$ cat src/rtl/bus_init_pkg.sv
`default_nettype none
// ============================================================================
// Module   : bus_init_pkg
// Purpose  : Shared types and constants for the bus_initiator block:
//            FSM state encoding, the registered command record and the
//            default read-timeout length.
// Ports    : none (package)
// Revision : 1.0 - initial release
// ============================================================================
package bus_init_pkg;

  // Default number of read ACCESS cycles allowed before a timeout error.
  localparam int BUS_INIT_TIMEOUT_DEFAULT = 4;

  typedef enum logic [1:0] {
    ST_IDLE   = 2'd0,
    ST_ACCESS = 2'd1,
    ST_RESP   = 2'd2
  } state_t;

  // Command as captured on acceptance; drives the bus for the whole access.
  typedef struct packed {
    logic       we;
    logic [9:0] addr;
    logic       rs0;
    logic       cs1;
    logic [7:0] wdata;
  } cmd_t;

endpackage : bus_init_pkg
`default_nettype wire

$ cat src/rtl/bus_initiator.sv
`default_nettype none
// ============================================================================
// Module   : bus_initiator
// Purpose  : Converts valid/ready commands into single peripheral bus
//            accesses (write: one cycle; read: wait for bus_oe up to TIMEOUT
//            cycles) and returns a valid/ready response.
// Ports    : phi2, rst_n              - clock, async active-low reset
//            cmd_valid/ready/we/addr/rs0/cs1/wdata - command channel
//            rsp_valid/ready/rdata/err             - response channel
//            bus_we_n/a/di/rs0/cs1   - peripheral control outputs
//            bus_do/bus_oe           - peripheral read data and valid
// Revision : 1.0 - initial release
// ============================================================================
module bus_initiator
  import bus_init_pkg::*;
#(
  parameter int TIMEOUT = BUS_INIT_TIMEOUT_DEFAULT
) (
  input  logic       phi2,
  input  logic       rst_n,
  input  logic       cmd_valid,
  output logic       cmd_ready,
  input  logic       cmd_we,
  input  logic [9:0] cmd_addr,
  input  logic       cmd_rs0,
  input  logic       cmd_cs1,
  input  logic [7:0] cmd_wdata,
  output logic       rsp_valid,
  input  logic       rsp_ready,
  output logic [7:0] rsp_rdata,
  output logic       rsp_err,
  output logic       bus_we_n,
  output logic [9:0] bus_a,
  output logic [7:0] bus_di,
  output logic       bus_rs0,
  output logic       bus_cs1,
  input  logic [7:0] bus_do,
  input  logic       bus_oe
);

  // Counter only has to reach TIMEOUT-1, so it can never wrap before expiry.
  localparam int CNT_W = (TIMEOUT > 1) ? $clog2(TIMEOUT) : 1;
  localparam logic [CNT_W-1:0] CNT_LAST = CNT_W'(TIMEOUT - 1);

  state_t           state_q, state_d;
  cmd_t             cmd_q, cmd_d;
  logic [CNT_W-1:0] cnt_q, cnt_d;
  logic [7:0]       rdata_q, rdata_d;
  logic             err_q, err_d;

  always_ff @(posedge phi2 or negedge rst_n) begin
    if (!rst_n) begin
      state_q <= ST_IDLE;
      cmd_q   <= '0;
      cnt_q   <= '0;
      rdata_q <= '0;
      err_q   <= 1'b0;
    end else begin
      state_q <= state_d;
      cmd_q   <= cmd_d;
      cnt_q   <= cnt_d;
      rdata_q <= rdata_d;
      err_q   <= err_d;
    end
  end

  always_comb begin
    state_d = state_q;
    cmd_d   = cmd_q;
    cnt_d   = cnt_q;
    rdata_d = rdata_q;
    err_d   = err_q;

    unique case (state_q)
      ST_IDLE: begin
        if (cmd_valid) begin
          cmd_d.we    = cmd_we;
          cmd_d.addr  = cmd_addr;
          cmd_d.rs0   = cmd_rs0;
          cmd_d.cs1   = cmd_cs1;
          cmd_d.wdata = cmd_wdata;
          cnt_d       = '0;
          state_d     = ST_ACCESS;
        end
      end
      ST_ACCESS: begin
        if (cmd_q.we) begin
          rdata_d = '0;
          err_d   = 1'b0;
          state_d = ST_RESP;
        end else if (bus_oe) begin
          rdata_d = bus_do;
          err_d   = 1'b0;
          state_d = ST_RESP;
        end else if (cnt_q == CNT_LAST) begin
          // TIMEOUT-th ACCESS edge without bus_oe
          rdata_d = '0;
          err_d   = 1'b1;
          state_d = ST_RESP;
        end else begin
          cnt_d = cnt_q + CNT_W'(1);
        end
      end
      ST_RESP: begin
        if (rsp_ready) begin
          state_d = ST_IDLE;
        end
      end
      default: state_d = ST_IDLE;
    endcase
  end

  // Bus is driven from the captured command only while in ACCESS; every
  // other state presents idle values so the peripheral sees no selection.
  always_comb begin
    bus_we_n = 1'b1;
    bus_a    = '0;
    bus_di   = '0;
    bus_rs0  = 1'b0;
    bus_cs1  = 1'b0;
    if (state_q == ST_ACCESS) begin
      bus_we_n = ~cmd_q.we;
      bus_a    = cmd_q.addr;
      bus_di   = cmd_q.wdata;
      bus_rs0  = cmd_q.rs0;
      bus_cs1  = cmd_q.cs1;
    end
  end

  assign cmd_ready = (state_q == ST_IDLE);
  assign rsp_valid = (state_q == ST_RESP);
  assign rsp_rdata = rdata_q;
  assign rsp_err   = err_q;

endmodule : bus_initiator
`default_nettype wire
$ cat config.mk
export PLATFORM = asap7
export DESIGN_NAME = bus_initiator
export DESIGN_NICKNAME = d
export VERILOG_FILES = /design/src/rtl/bus_init_pkg.sv /design/src/rtl/bus_initiator.sv
export SDC_FILE = /design/constraint.sdc
export NUM_CORES = 1
export LEC_CHECK = 0
export BUFFER_PORTS_ARGS = -buffer_cell BUFx3_ASAP7_75t_R
export CAP_MARGIN = 15
export CORE_MARGIN = 1
export CORE_UTILIZATION = 46
export CORNER = TC
export DETAILED_ROUTE_END_ITERATION = 12
export GPL_ROUTABILITY_DRIVEN = 1
export PLACE_DENSITY_LB_ADDON = 0.25
export SLEW_MARGIN = 25
export SYNTH_ARGS = -nofsm -noshare
export SYNTH_HDL_FRONTEND = slang
export SYNTH_SLANG_ARGS = --single-unit
export TNS_END_PERCENT = 100
$ cat constraint.sdc
# times in ps, capacitances in fF
create_clock -name phi2 -period 210 [get_ports phi2]
set_input_delay 52.5 -clock phi2 [delete_from_list [all_inputs] [get_ports phi2]]
set_output_delay 52.5 -clock phi2 [all_outputs]
set_load 1 [all_outputs]
==> After elaboration in Yosys (flattened, before gate mapping) <==
Index checks and enable logic that the tools add are counted.
{ "word_totals": {"regBits": 34, "latchBits": 0, "ramBits": 0, "mem_bits_ro": 0, "out_inout_bits": 32, "word_cells": 49, "memories": 0} }
{ "op_classes": {"addsub": 1, "n_mul": 0, "div": 0, "order_cmp": 0, "n_eq_ne": 9, "n_shift": 0, "n_mux": 22, "n_bitwise": 1, "n_reduce_logical": 7} }
{ "ops": {"columns": ["op", "n"], "rows": [
  ["two-way mux 8 bit", 4],
  ["two-way mux 2 bit", 9],
  ["two-way mux 10 bit", 1],
  ["!= test 2 bit, second input constant", 4],
  ["two-way mux 1 bit", 6],
  ["case mux 2 bit (3 select lines)", 1],
  ["AND reduction 5 bit", 1],
  ["== test 2 bit, second input constant", 2],
  ["!= test 4 bit, second input constant", 1],
  ["case mux 2 bit (2 select lines)", 1],
  ["AND reduction 2 bit", 2],
  ["AND reduction 3 bit", 1],
  ["nonzero test 3 bit", 1],
  ["adder 2 x 1 -> 2 bit, second input constant", 1],
  ["== test 2 x 1 -> 1 bit, second input constant", 1],
  ["zero test 2 bit", 1],
  ["!= test 2 x 1 -> 1 bit, second input constant", 1],
  ["nonzero test 2 bit", 1],
  ["NOT 1 bit", 1]
]} }

==> Depth between registers and ports, before layout <==
Gate-level depths: netlist of the first run.
{ "depth": {"ltp_word": 5, "mapped_depth": 6} }

==> Worst setup path before layout of the first run <==
OpenSTA, ideal clock, no wires.
{ "synth_timing": {"kind": "register -> output", "start": "register state_q[0]", "end": "output port bus_a[0]", "arrival_time_ps": 164.8, "required_ps": 157.5, "setup_slack_ps": -7.4, "path_stages_with_launch": 5, "cell_sequence": "DFFASRHQNx1 -> INVx2 -> NAND2x1 -> BUFx2 -> NOR2x1"} }
{ "synth_via": {"elab_chain_cells": 2} }
{ "synth_rtl": {"columns": ["item", "line", "text"], "rows": [
  ["from (decl)", "bus_initiator.sv:45", "state_t state_q, state_d;"],
  ["from (signal assigned)", "bus_initiator.sv:59", "state_q <= state_d;"],
  ["== test 2 x 1 -> 1 bit", "bus_initiator.sv:121", "if (state_q == ST_ACCESS) begin"],
  ["two-way mux 10 bit", "bus_initiator.sv:121", null],
  ["to (decl)", "bus_initiator.sv:33", "output logic [9:0] bus_a,"]
]} }
Every way passes these cells.

==> Worst setup path in the final report of the first run <==
{ "layout_timing": {"start": "register state_q[1]", "end": "output port bus_di[4]"} }
{ "layout_via": {"elab_chain_cells": 2} }
{ "layout_rtl": {"columns": ["item", "line", "text"], "rows": [
  ["== test 2 x 1 -> 1 bit", "bus_initiator.sv:121", null],
  ["two-way mux 8 bit", "bus_initiator.sv:121", null],
  ["to (decl)", "bus_initiator.sv:34", "output logic [7:0] bus_di,"]
]} }
Every way passes these cells.

==> flow_metrics.env, run 1 <==
export IMPL_drt_m2_wl_microns=170
export IMPL_grt_pass1_wl_microns=808
export IMPL_synth_most_common_cell="NOR2x1"
export IMPL_die_x_microns=9.26
export IMPL_layout_drive_gt1_share_pct=48.9
export IMPL_regArea_sq_um=12.9
export IMPL_required_ps=158
export IMPL_rrSetupSlack_ps=-28
export IMPL_fp_coreArea_sq_um=50.8
export IMPL_ys_async_sr_fraction_pct=100
export IMPL_synth_area_sq_um=24.3
export IMPL_viasPerCell=5.78
export IMPL_r2r_end="cmd_q[15]"
export IMPL_path_delay_family="flip-flops"
export IMPL_slowest_delay_ps=76
export IMPL_yosysSeqAreaShare_pct=53.1
export IMPL_cts_max_path_buffers=2
export IMPL_rows=26
export IMPL_m4_length_microns=56
export IMPL_dr_pass1_iters=2
export IMPL_drtAntennaViolNets=0
export IMPL_htree_levels=2
export IMPL_final_max_slew_viol_count=0
export IMPL_whs_ps=9.82
export IMPL_clkTransAtPathRegs_ps=30
export IMPL_avgSynthCellArea_sq_um=0.154
export IMPL_arrival_ps=218
export IMPL_insertion_delay_ps=51
export IMPL_dp_cells=308
export IMPL_multiInputGateArea_sq_um=9.59
export IMPL_hold_viol=0
export IMPL_hold_class="in -> async"
export IMPL_tightest_slew_ps=103
export IMPL_rr_worst_depth=6
export IMPL_root_buffer="BUFx2"
export IMPL_postCtsHoldBufs=0
export IMPL_min_period_ps=271
export IMPL_cp_end_kind="output port"
export IMPL_start_util_pct=47.8
export IMPL_period_share_pct=129
export IMPL_p_leak_uw=0.0271
export IMPL_ys_warnings_count=1
export IMPL_r2r_start="state_q[1]"
export IMPL_numClockSinks=34
export IMPL_status="complete, but fails checks"
export IMPL_yosys_register_bits=34
export IMPL_critPathCapture="bus_di[4]"
export IMPL_skew_ps=5.03
export IMPL_syn_inst=158
export IMPL_drtIter0Drc=13
export IMPL_slowest_stage="DFFASRHQNx1"
export IMPL_grt_pass1_vias=1781
export IMPL_setup_viol=54
export IMPL_crit_fanout=5
export IMPL_synth_top_area_share_pct=53.1
export IMPL_grt_usage_pct=7.36
export IMPL_grt_max_degree=35
export IMPL_startpoint="state_q[1]"
export IMPL_synthFlopType="DFFASRHQNx1"
export IMPL_fillers=287
export IMPL_grt_overflow=0
export IMPL_synth_area_leaders="DFFASRHQNx1, NOR2x1, AO21x2"
export IMPL_syn_to_final_growth_pct=44.1
export IMPL_peakVddDrop_v=0.00645
export IMPL_final_cells=324
export IMPL_cts_tree="done"
export IMPL_worst_slack_ps=-60.6
export IMPL_vias=1874
export IMPL_yosys_top_cells_count="NOR2x1, DFFASRHQNx1, AO21x2"
export IMPL_die_area_sq_um=85.8
export IMPL_drv_cap=0
export IMPL_dp_hpwl_microns=348
export IMPL_m3WireLength_microns=226
export IMPL_routedWlPerCell_microns=1.54
export IMPL_worst_setup_path_type="reg -> out"
export IMPL_timing_fmax_mhz=3700
export IMPL_antenna_cells=0
export IMPL_rsz0062_at_grt="yes"
export IMPL_die_y_microns=9.26
export IMPL_cp_depth=4
export IMPL_cp_start_kind="flop"
export IMPL_dp_slack_ps=-7.47
export IMPL_place_congestion=0.504
export IMPL_synth_area_leader_cell="DFFASRHQNx1"
export IMPL_cp_buffers_inverters=2
export IMPL_path_cells="NAND2x2 > BUFx6f > NOR2x1 > BUFx3"
export IMPL_p_per_area_mw_per_mm2=29800
export IMPL_ys_types=23
export IMPL_drc=0
export IMPL_fin_nets=306
export IMPL_cts_made_buffers=5
export IMPL_io_buffers=65
export IMPL_num_io_pins=66
export IMPL_routed_wl_microns=499
export IMPL_total_power_uw=1040
export IMPL_relSlewSlack_pct=67.9
export IMPL_violations="setup timing"
[logic make-up after synthesis]
kind of cell / Yosys count / share of synthesized area [%]
AND/OR/NAND/NOR: 62 / 23.2
AO/OA/AOI/OAI: 34 / 14.4
flip-flops: 34 / 53.1
buffers and inverters: 27 / 9.13
other: 1 / 0.180
[power breakdown]
part           switching (uW)  internal, uW
sequential               67.6           309
combinational             246           328
clock                    57.3          33.6
[state kept, by name, summed over array words and instances (netlist names)]
signal     count
state_q        2
cmd_q         21
rsp_rdata      8
rsp_err        1
cnt_q          2
[cell usage in the layout, fill, tap and decap left out, types with 4 or more instances in the layout]
cell	synthesis	final
AND4x1	8	8
NOR2x1	41	38
NOR2x2	1	4
AO21x2	27	27
TIEHIx1	1	34
DFFASRHQNx1	34	34
BUFx2	2	7
BUFx3	4	73
INVx1	14	13
AO21x1	4	4
BUFx6f	3	10
[worst min path at each step]
stage	to	slack [ps]	depth (start not counted)
CTS	cnt_q[1]	10	1
global route	rsp_rdata[6]	9	1
detailed placement	rsp_err	60	1
global placement	rsp_err	60	1
finish	rsp_rdata[5]	10	1
floorplan	cmd_q[0]	31	0
[area by class of cell]
cell class              count  share of cell area (%)
tie cells                  34                    4.25
inverters                  16                    2.21
repair buffers             85                    23.5
clock buffers               7                    1.46
multi-input cells          96                    27.4
flip-flops and latches     34                    36.8
well taps                  52                    4.33
[through the flow]
stage | cell area [sq um] | utilization [%] | TNS, ps
after global routing | 35.0 | 68.9 | -2278
after global placement | 32.6 | 64.2 | -62.1
after CTS | 34.8 | 68.5 | -1819
after detailed placement | 32.6 | 64.2 | -133
after floorplan | 25.7 | - | -147
final | 35.0 | 68.9 | -1951
[worst reg2reg max path, stage delays in order, from the launching register on]
cell,delay (ps)
DFFASRHQNx1,76
BUFx3,33
BUFx6f,21
AND3x4,31
BUFx6f,28
NOR2x1,15
AO21x2,18
[timing repair]
item | 4_1_cts | 5_1_grt
endpoints found under the setup margin | 50 | 57
gates cloned | 5 | 0
endpoints found under the hold margin | 0 | 0
setup buffers | 4 | 2
resized for setup | 23 | 5
pin swaps | 6 | 2
[metal layers]
layer | vias to the layer above | part of all wire [%] | GRT usage [%]
M4 | 51 | 11 | 3.40
M3 | 142 | 45 | 13.1
M7 | - | 0 | 0
M6 | 0 | 0 | 0
M5 | 2 | 9.0 | 4.68
M1 | 701 | - | -
M2 | 978 | 34 | 15.4
(Power assumes the default switching activity.)
==> inputs of run 2 (changes only) <==
--- a/config.mk
+++ b/config.mk
@@ -5,8 +5,9 @@
 export SDC_FILE = /design/constraint.sdc
 export NUM_CORES = 1
 export LEC_CHECK = 0
-export BUFFER_PORTS_ARGS = -buffer_cell BUFx3_ASAP7_75t_R
+export BUFFER_PORTS_ARGS = -buffer_cell BUFx2_ASAP7_75t_R
 export CAP_MARGIN = 15
+export CORE_ASPECT_RATIO = 1.75
 export CORE_MARGIN = 1
 export CORE_UTILIZATION = 46
 export CORNER = TC
==> run 2 against run 1 <==
The run still ends with setup timing unresolved. Flip-flop and latch count is the same. Die area grew 1.3%. Non-clock buffer count grew 1. Maximum frequency grew 1.3%.
==> flow_metrics.env, run 2 (synthesis gave the netlist of run 1 again) <==
export IMPL_layout_drive_gt1_share_pct=55.8
export IMPL_insertion_delay_ps=51
export IMPL_fillers=271
export IMPL_root_buffer="BUFx2"
export IMPL_drtAntennaViolNets=0
export IMPL_timing_fmax_mhz=3740
export IMPL_grt_overflow=0
export IMPL_cts_tree="done"
export IMPL_die_x_microns=7.49
export IMPL_drtIter0Drc=26
export IMPL_crit_fanout=7
export IMPL_antenna_cells=0
export IMPL_tightest_slew_ps=148
export IMPL_violations="setup timing"
export IMPL_m3WireLength_microns=262
export IMPL_intPower_uw=701
export IMPL_dpl_instance_area_sq_um=32.2
export IMPL_numClockSinks=34
export IMPL_final_cell_mix="BUFx2, BUFx3, DFFASRHQNx1, TIEHIx1, AO21x2"
export IMPL_largest_reg_flops=21
export IMPL_dr_pass1_iters=2
export IMPL_place_congestion=0.530
export IMPL_design_area_sq_um=36.6
export IMPL_pwr_share_comb_pct=55.1
export IMPL_drt_m2_wl_microns=176
export IMPL_grt_pass1_wl_microns=843
export IMPL_postCtsHoldBufs=0
export IMPL_m4_length_microns=43
export IMPL_arrival_ps=215
export IMPL_slowest_delay_ps=66
export IMPL_vias=1829
export IMPL_rows=35
export IMPL_min_period_ps=267
export IMPL_swShare_pct=37.1
export IMPL_fin_nets=308
export IMPL_clkTransAtPathRegs_ps=31
export IMPL_die_y_microns=11.6
export IMPL_relSlewSlack_pct=53.8
export IMPL_required_ps=158
export IMPL_routedWlPerCell_microns=1.53
export IMPL_syn_to_final_growth_pct=50.6
export IMPL_final_common_cell="BUFx2"
export IMPL_skew_ps=5.39
export IMPL_hold_viol=0
export IMPL_grt_usage_pct=7.48
export IMPL_p_per_area_mw_per_mm2=30500
export IMPL_finalCoreUtilization_pct=70.9
export IMPL_period_share_pct=127
export IMPL_path_delay_family="flip-flops"
export IMPL_routed_wl_microns=525
export IMPL_viasPerCell=5.32
export IMPL_top_register="cmd_q"
export IMPL_path_cells="INVx2 > NAND2x2 > BUFx6f > NOR2x1 > BUFx3"
export IMPL_fp_coreArea_sq_um=51.5
export IMPL_peakVddDrop_v=0.0139
export IMPL_num_io_pins=66
export IMPL_die_area_sq_um=87.0
export IMPL_final_max_slew_viol_count=0
export IMPL_p_leak_uw=0.0278
export IMPL_start_util_pct=47.1
export IMPL_slowest_stage="DFFASRHQNx1"
export IMPL_worst_slack_ps=-57.1
export IMPL_cts_max_path_buffers=2
export IMPL_grt_max_degree=35
export IMPL_drv_cap=0
export IMPL_whs_ps=19.6
export IMPL_tns_ps=-1834
export IMPL_worst_setup_path_type="reg -> out"
export IMPL_cp_end_kind="output port"
export IMPL_cp_buffers_inverters=3
export IMPL_dp_hpwl_microns=361
export IMPL_htree_levels=2
export IMPL_cts_made_buffers=5
export IMPL_setup_viol=56
export IMPL_rsz0062_at_grt="yes"
export IMPL_grt_pass1_vias=1814
export IMPL_status="complete, but fails checks"
export IMPL_drc=0
export IMPL_clkPwrFrac_pct=9.2
export IMPL_netSwitchingPower_uw=413
export IMPL_hold_class="in -> reg"
export IMPL_io_buffers=65
export IMPL_pwr_share_seq_pct=35.7
export IMPL_cp_start_kind="flop"
-- run 2: cell count changes in the layout (fill, tap and decap cells not counted), sizes merged --
cell  before  now
INV       16   17
AND2       4    5
-- run 2: metrics by stage --
stage	std cells	worst slack, ps	total power [uW]
detailed placement	326	-5.35	843
finish	344	-57.1	1110
CTS	341	-56.4	1040
floorplan	191	-7.35	735
global route	344	-66.2	1160
global placement	326	-4.20	841
-- run 2: worst paths after layout --
path	to	depth (start not counted)	from	slack [ps]
worst min register to register	rsp_err	1	rsp_err	59
worst max-delay path	bus_a[2]	5	state_q[0]	-57
worst max register to register	cnt_q[0]	6	state_q[1]	-30
worst min-delay path	cmd_q[16]	2	cmd_addr[6]	20
min in group asynchronous	cmd_q[14]	1	rst_n	22
max in group asynchronous	cmd_q[2]	1	rst_n	154
-- run 2: area by class of cell --
| type | count | area, sq um | area share, % |
|---|---|---|---|
| sequential | 34 | 12.9 | 35.2 |
| multi-input combinational | 97 | 10.7 | 29.2 |
| timing repair buffer | 86 | 8.03 | 22.0 |
| tap | 70 | 2.04 | 5.58 |
| tie | 34 | 1.49 | 4.07 |
| inverter | 16 | 0.816 | 2.23 |
| clock buffer | 6 | 0.539 | 1.48 |
| clock inverter | 1 | 0.0729 | 0.199 |
-- run 2: power groups by stage --
stage,combinational [uW],clock (uW),sequential [uW]
final,614,103,397
after global routing,643,110,404
after CTS,559,105,378
after detailed placement,460,0,384
after global placement,458,0,383
after floorplan,357,0,378
-- run 2: repair_timing --
action,CTS,global route
resized for setup,48,29
setup buffers,3,2
pin swaps,13,4
gates cloned,5,2
endpoints found under the hold margin,0,0
endpoints found under the setup margin,46,59
-- run 2: per-layer routing --
layer	GRT usage, %	share of wire, %	vias to the layer above
M1	-	-	706
M2	14.7	34	976
M3	15.1	50	106
M4	2.93	8.2	41
M5	3.98	8.0	0
M6	0	0	0
M7	0	0	-
==> inputs of run 3 (changes only) <==
--- a/config.mk
+++ b/config.mk
@@ -14,6 +14,7 @@
 export DETAILED_ROUTE_END_ITERATION = 12
 export GPL_ROUTABILITY_DRIVEN = 1
 export PLACE_DENSITY_LB_ADDON = 0.25
+export REMOVE_ABC_BUFFERS = 1
 export SLEW_MARGIN = 25
 export SYNTH_ARGS = -nofsm -noshare
 export SYNTH_HDL_FRONTEND = slang
==> run 3 against run 2 <==
Clock power is 25% higher. Sequential power fell by 2%. Cell count increased by 2.3%. Largest cell class unchanged. The run still ends with setup timing unresolved.
==> flow_metrics.env, run 3 (synthesis gave the netlist of run 1 again) <==
export IMPL_status="complete, but fails checks"
export IMPL_violations="setup timing"
export IMPL_peakVddDrop_v=0.0147
export IMPL_relSlewSlack_pct=53.0
export IMPL_grt_max_degree=35
export IMPL_rows=35
export IMPL_tightest_slew_ps=150
export IMPL_dpl_instance_area_sq_um=32.3
export IMPL_start_util_pct=47.1
export IMPL_arrival_ps=223
export IMPL_cts_made_buffers=5
export IMPL_postCtsHoldBufs=0
export IMPL_skew_ps=4.61
export IMPL_p_leak_uw=0.0284
export IMPL_antenna_cells=0
export IMPL_rrSetupSlack_ps=-31
export IMPL_drv_cap=0
export IMPL_final_common_cell="BUFx2"
export IMPL_min_period_ps=275
export IMPL_p_per_area_mw_per_mm2=31000
export IMPL_vias=1879
export IMPL_largest_reg_flops=21
export IMPL_hold_viol=0
export IMPL_whs_ps=16.8
export IMPL_timing_fmax_mhz=3630
export IMPL_die_y_microns=11.6
export IMPL_cts_tree="done"
export IMPL_drtAntennaViolNets=0
export IMPL_dr_pass1_iters=3
export IMPL_worst_setup_path_type="reg -> out"
export IMPL_fin_nets=315
export IMPL_drt_m2_wl_microns=175
export IMPL_design_area_sq_um=37.1
export IMPL_period_share_pct=131
export IMPL_total_power_uw=1150
export IMPL_viasPerCell=5.34
export IMPL_io_buffers=65
export IMPL_die_x_microns=7.49
export IMPL_rsz0062_at_grt="yes"
export IMPL_final_max_slew_viol_count=0
export IMPL_numClockSinks=34
export IMPL_drc=0
export IMPL_final_cell_mix="BUFx2, BUFx3, DFFASRHQNx1, TIEHIx1"
export IMPL_fillers=282
export IMPL_setup_viol=56
export IMPL_syn_to_final_growth_pct=52.9
export IMPL_root_buffer="BUFx2"
export IMPL_htree_levels=2
export IMPL_place_congestion=0.518
export IMPL_fp_coreArea_sq_um=51.5
export IMPL_hold_class="in -> reg"
export IMPL_clkTransAtPathRegs_ps=33
export IMPL_dp_hpwl_microns=372
export IMPL_cts_max_path_buffers=2
export IMPL_drtIter0Drc=21
export IMPL_m4_length_microns=47
export IMPL_m3WireLength_microns=305
export IMPL_cp_end_kind="output port"
export IMPL_die_area_sq_um=87.0
export IMPL_layout_drive_gt1_share_pct=55.0
export IMPL_grt_overflow=0
export IMPL_grt_pass1_vias=1874
export IMPL_worst_slack_ps=-65.4
export IMPL_routed_wl_microns=560
export IMPL_routedWlPerCell_microns=1.59
export IMPL_cp_start_kind="flop"
export IMPL_required_ps=158
export IMPL_top_register="cmd_q"
export IMPL_grt_pass1_wl_microns=905
export IMPL_num_io_pins=66
export IMPL_crit_fanout=11
export IMPL_insertion_delay_ps=52
export IMPL_finalCoreUtilization_pct=72.0
export IMPL_grt_usage_pct=8.15
-- run 3: final timing paths --
kind	startpoint	end	cells after the start
max	state_q[1]	bus_di[7]	4
max reg2reg	state_q[1]	cmd_q[20]	6
min	cmd_rs0	cmd_q[9]	2
max in group asynchronous	rst_n	cmd_q[17]	1
min reg2reg	rsp_rdata[7]	rsp_rdata[7]	2
min in group asynchronous	rst_n	rsp_rdata[3]	1
-- run 3: layout make-up --
type	instances	area (sq um)	area share, %
Sequential cell	34	12.9	34.7
Multi-Input combinational cell	98	10.6	28.5
Timing Repair Buffer	92	8.49	22.9
Tap cell	70	2.04	5.50
Tie cell	34	1.49	4.01
Inverter	16	0.787	2.12
Clock buffer	7	0.744	2.00
Clock inverter	1	0.0875	0.236
-- run 3: stage by stage --
step	setup slack, ps	cells	setup TNS (ps)
final	-65.4	352	-1910
after global routing	-79.0	352	-2443
after CTS	-65.5	349	-1925
after detailed placement	-3.81	327	-67.1
after global placement	-4.04	327	-41.0
after floorplan	-113	180	-4273
-- run 3: worst max-delay path: stages (launching register included) --
cell and delay, ps:
DFFASRHQNx1 77, NAND2x2 27, BUFx6f 28, NOR2x1 14
BUFx3 21
-- run 3: what timing repair did --
| item | CTS | global route |
|---|---|---|
| gates cloned | 10 | 0 |
| gates resized for setup | 52 | 14 |
| pin swaps | 6 | 2 |
| endpoints found under the setup margin | 46 | 62 |
| setup buffers | 4 | 4 |
-- run 3: per-layer routing --
metal / part of all wire (%) / track usage [%]
M2: 31 / 15.5
M3: 54 / 17.7
M4: 8.4 / 2.70
M5: 5.7 / 3.75
M6: 0 / 0
M7: 0 / 0
-- run 3: power breakdown --
group | internal, uW | switching (uW) | total [uW]
Clock | 62.2 | 67.1 | 129
Combinational | 361 | 272 | 633
Sequential | 309 | 79.7 | 388
Total | 732 | 419 | 1150
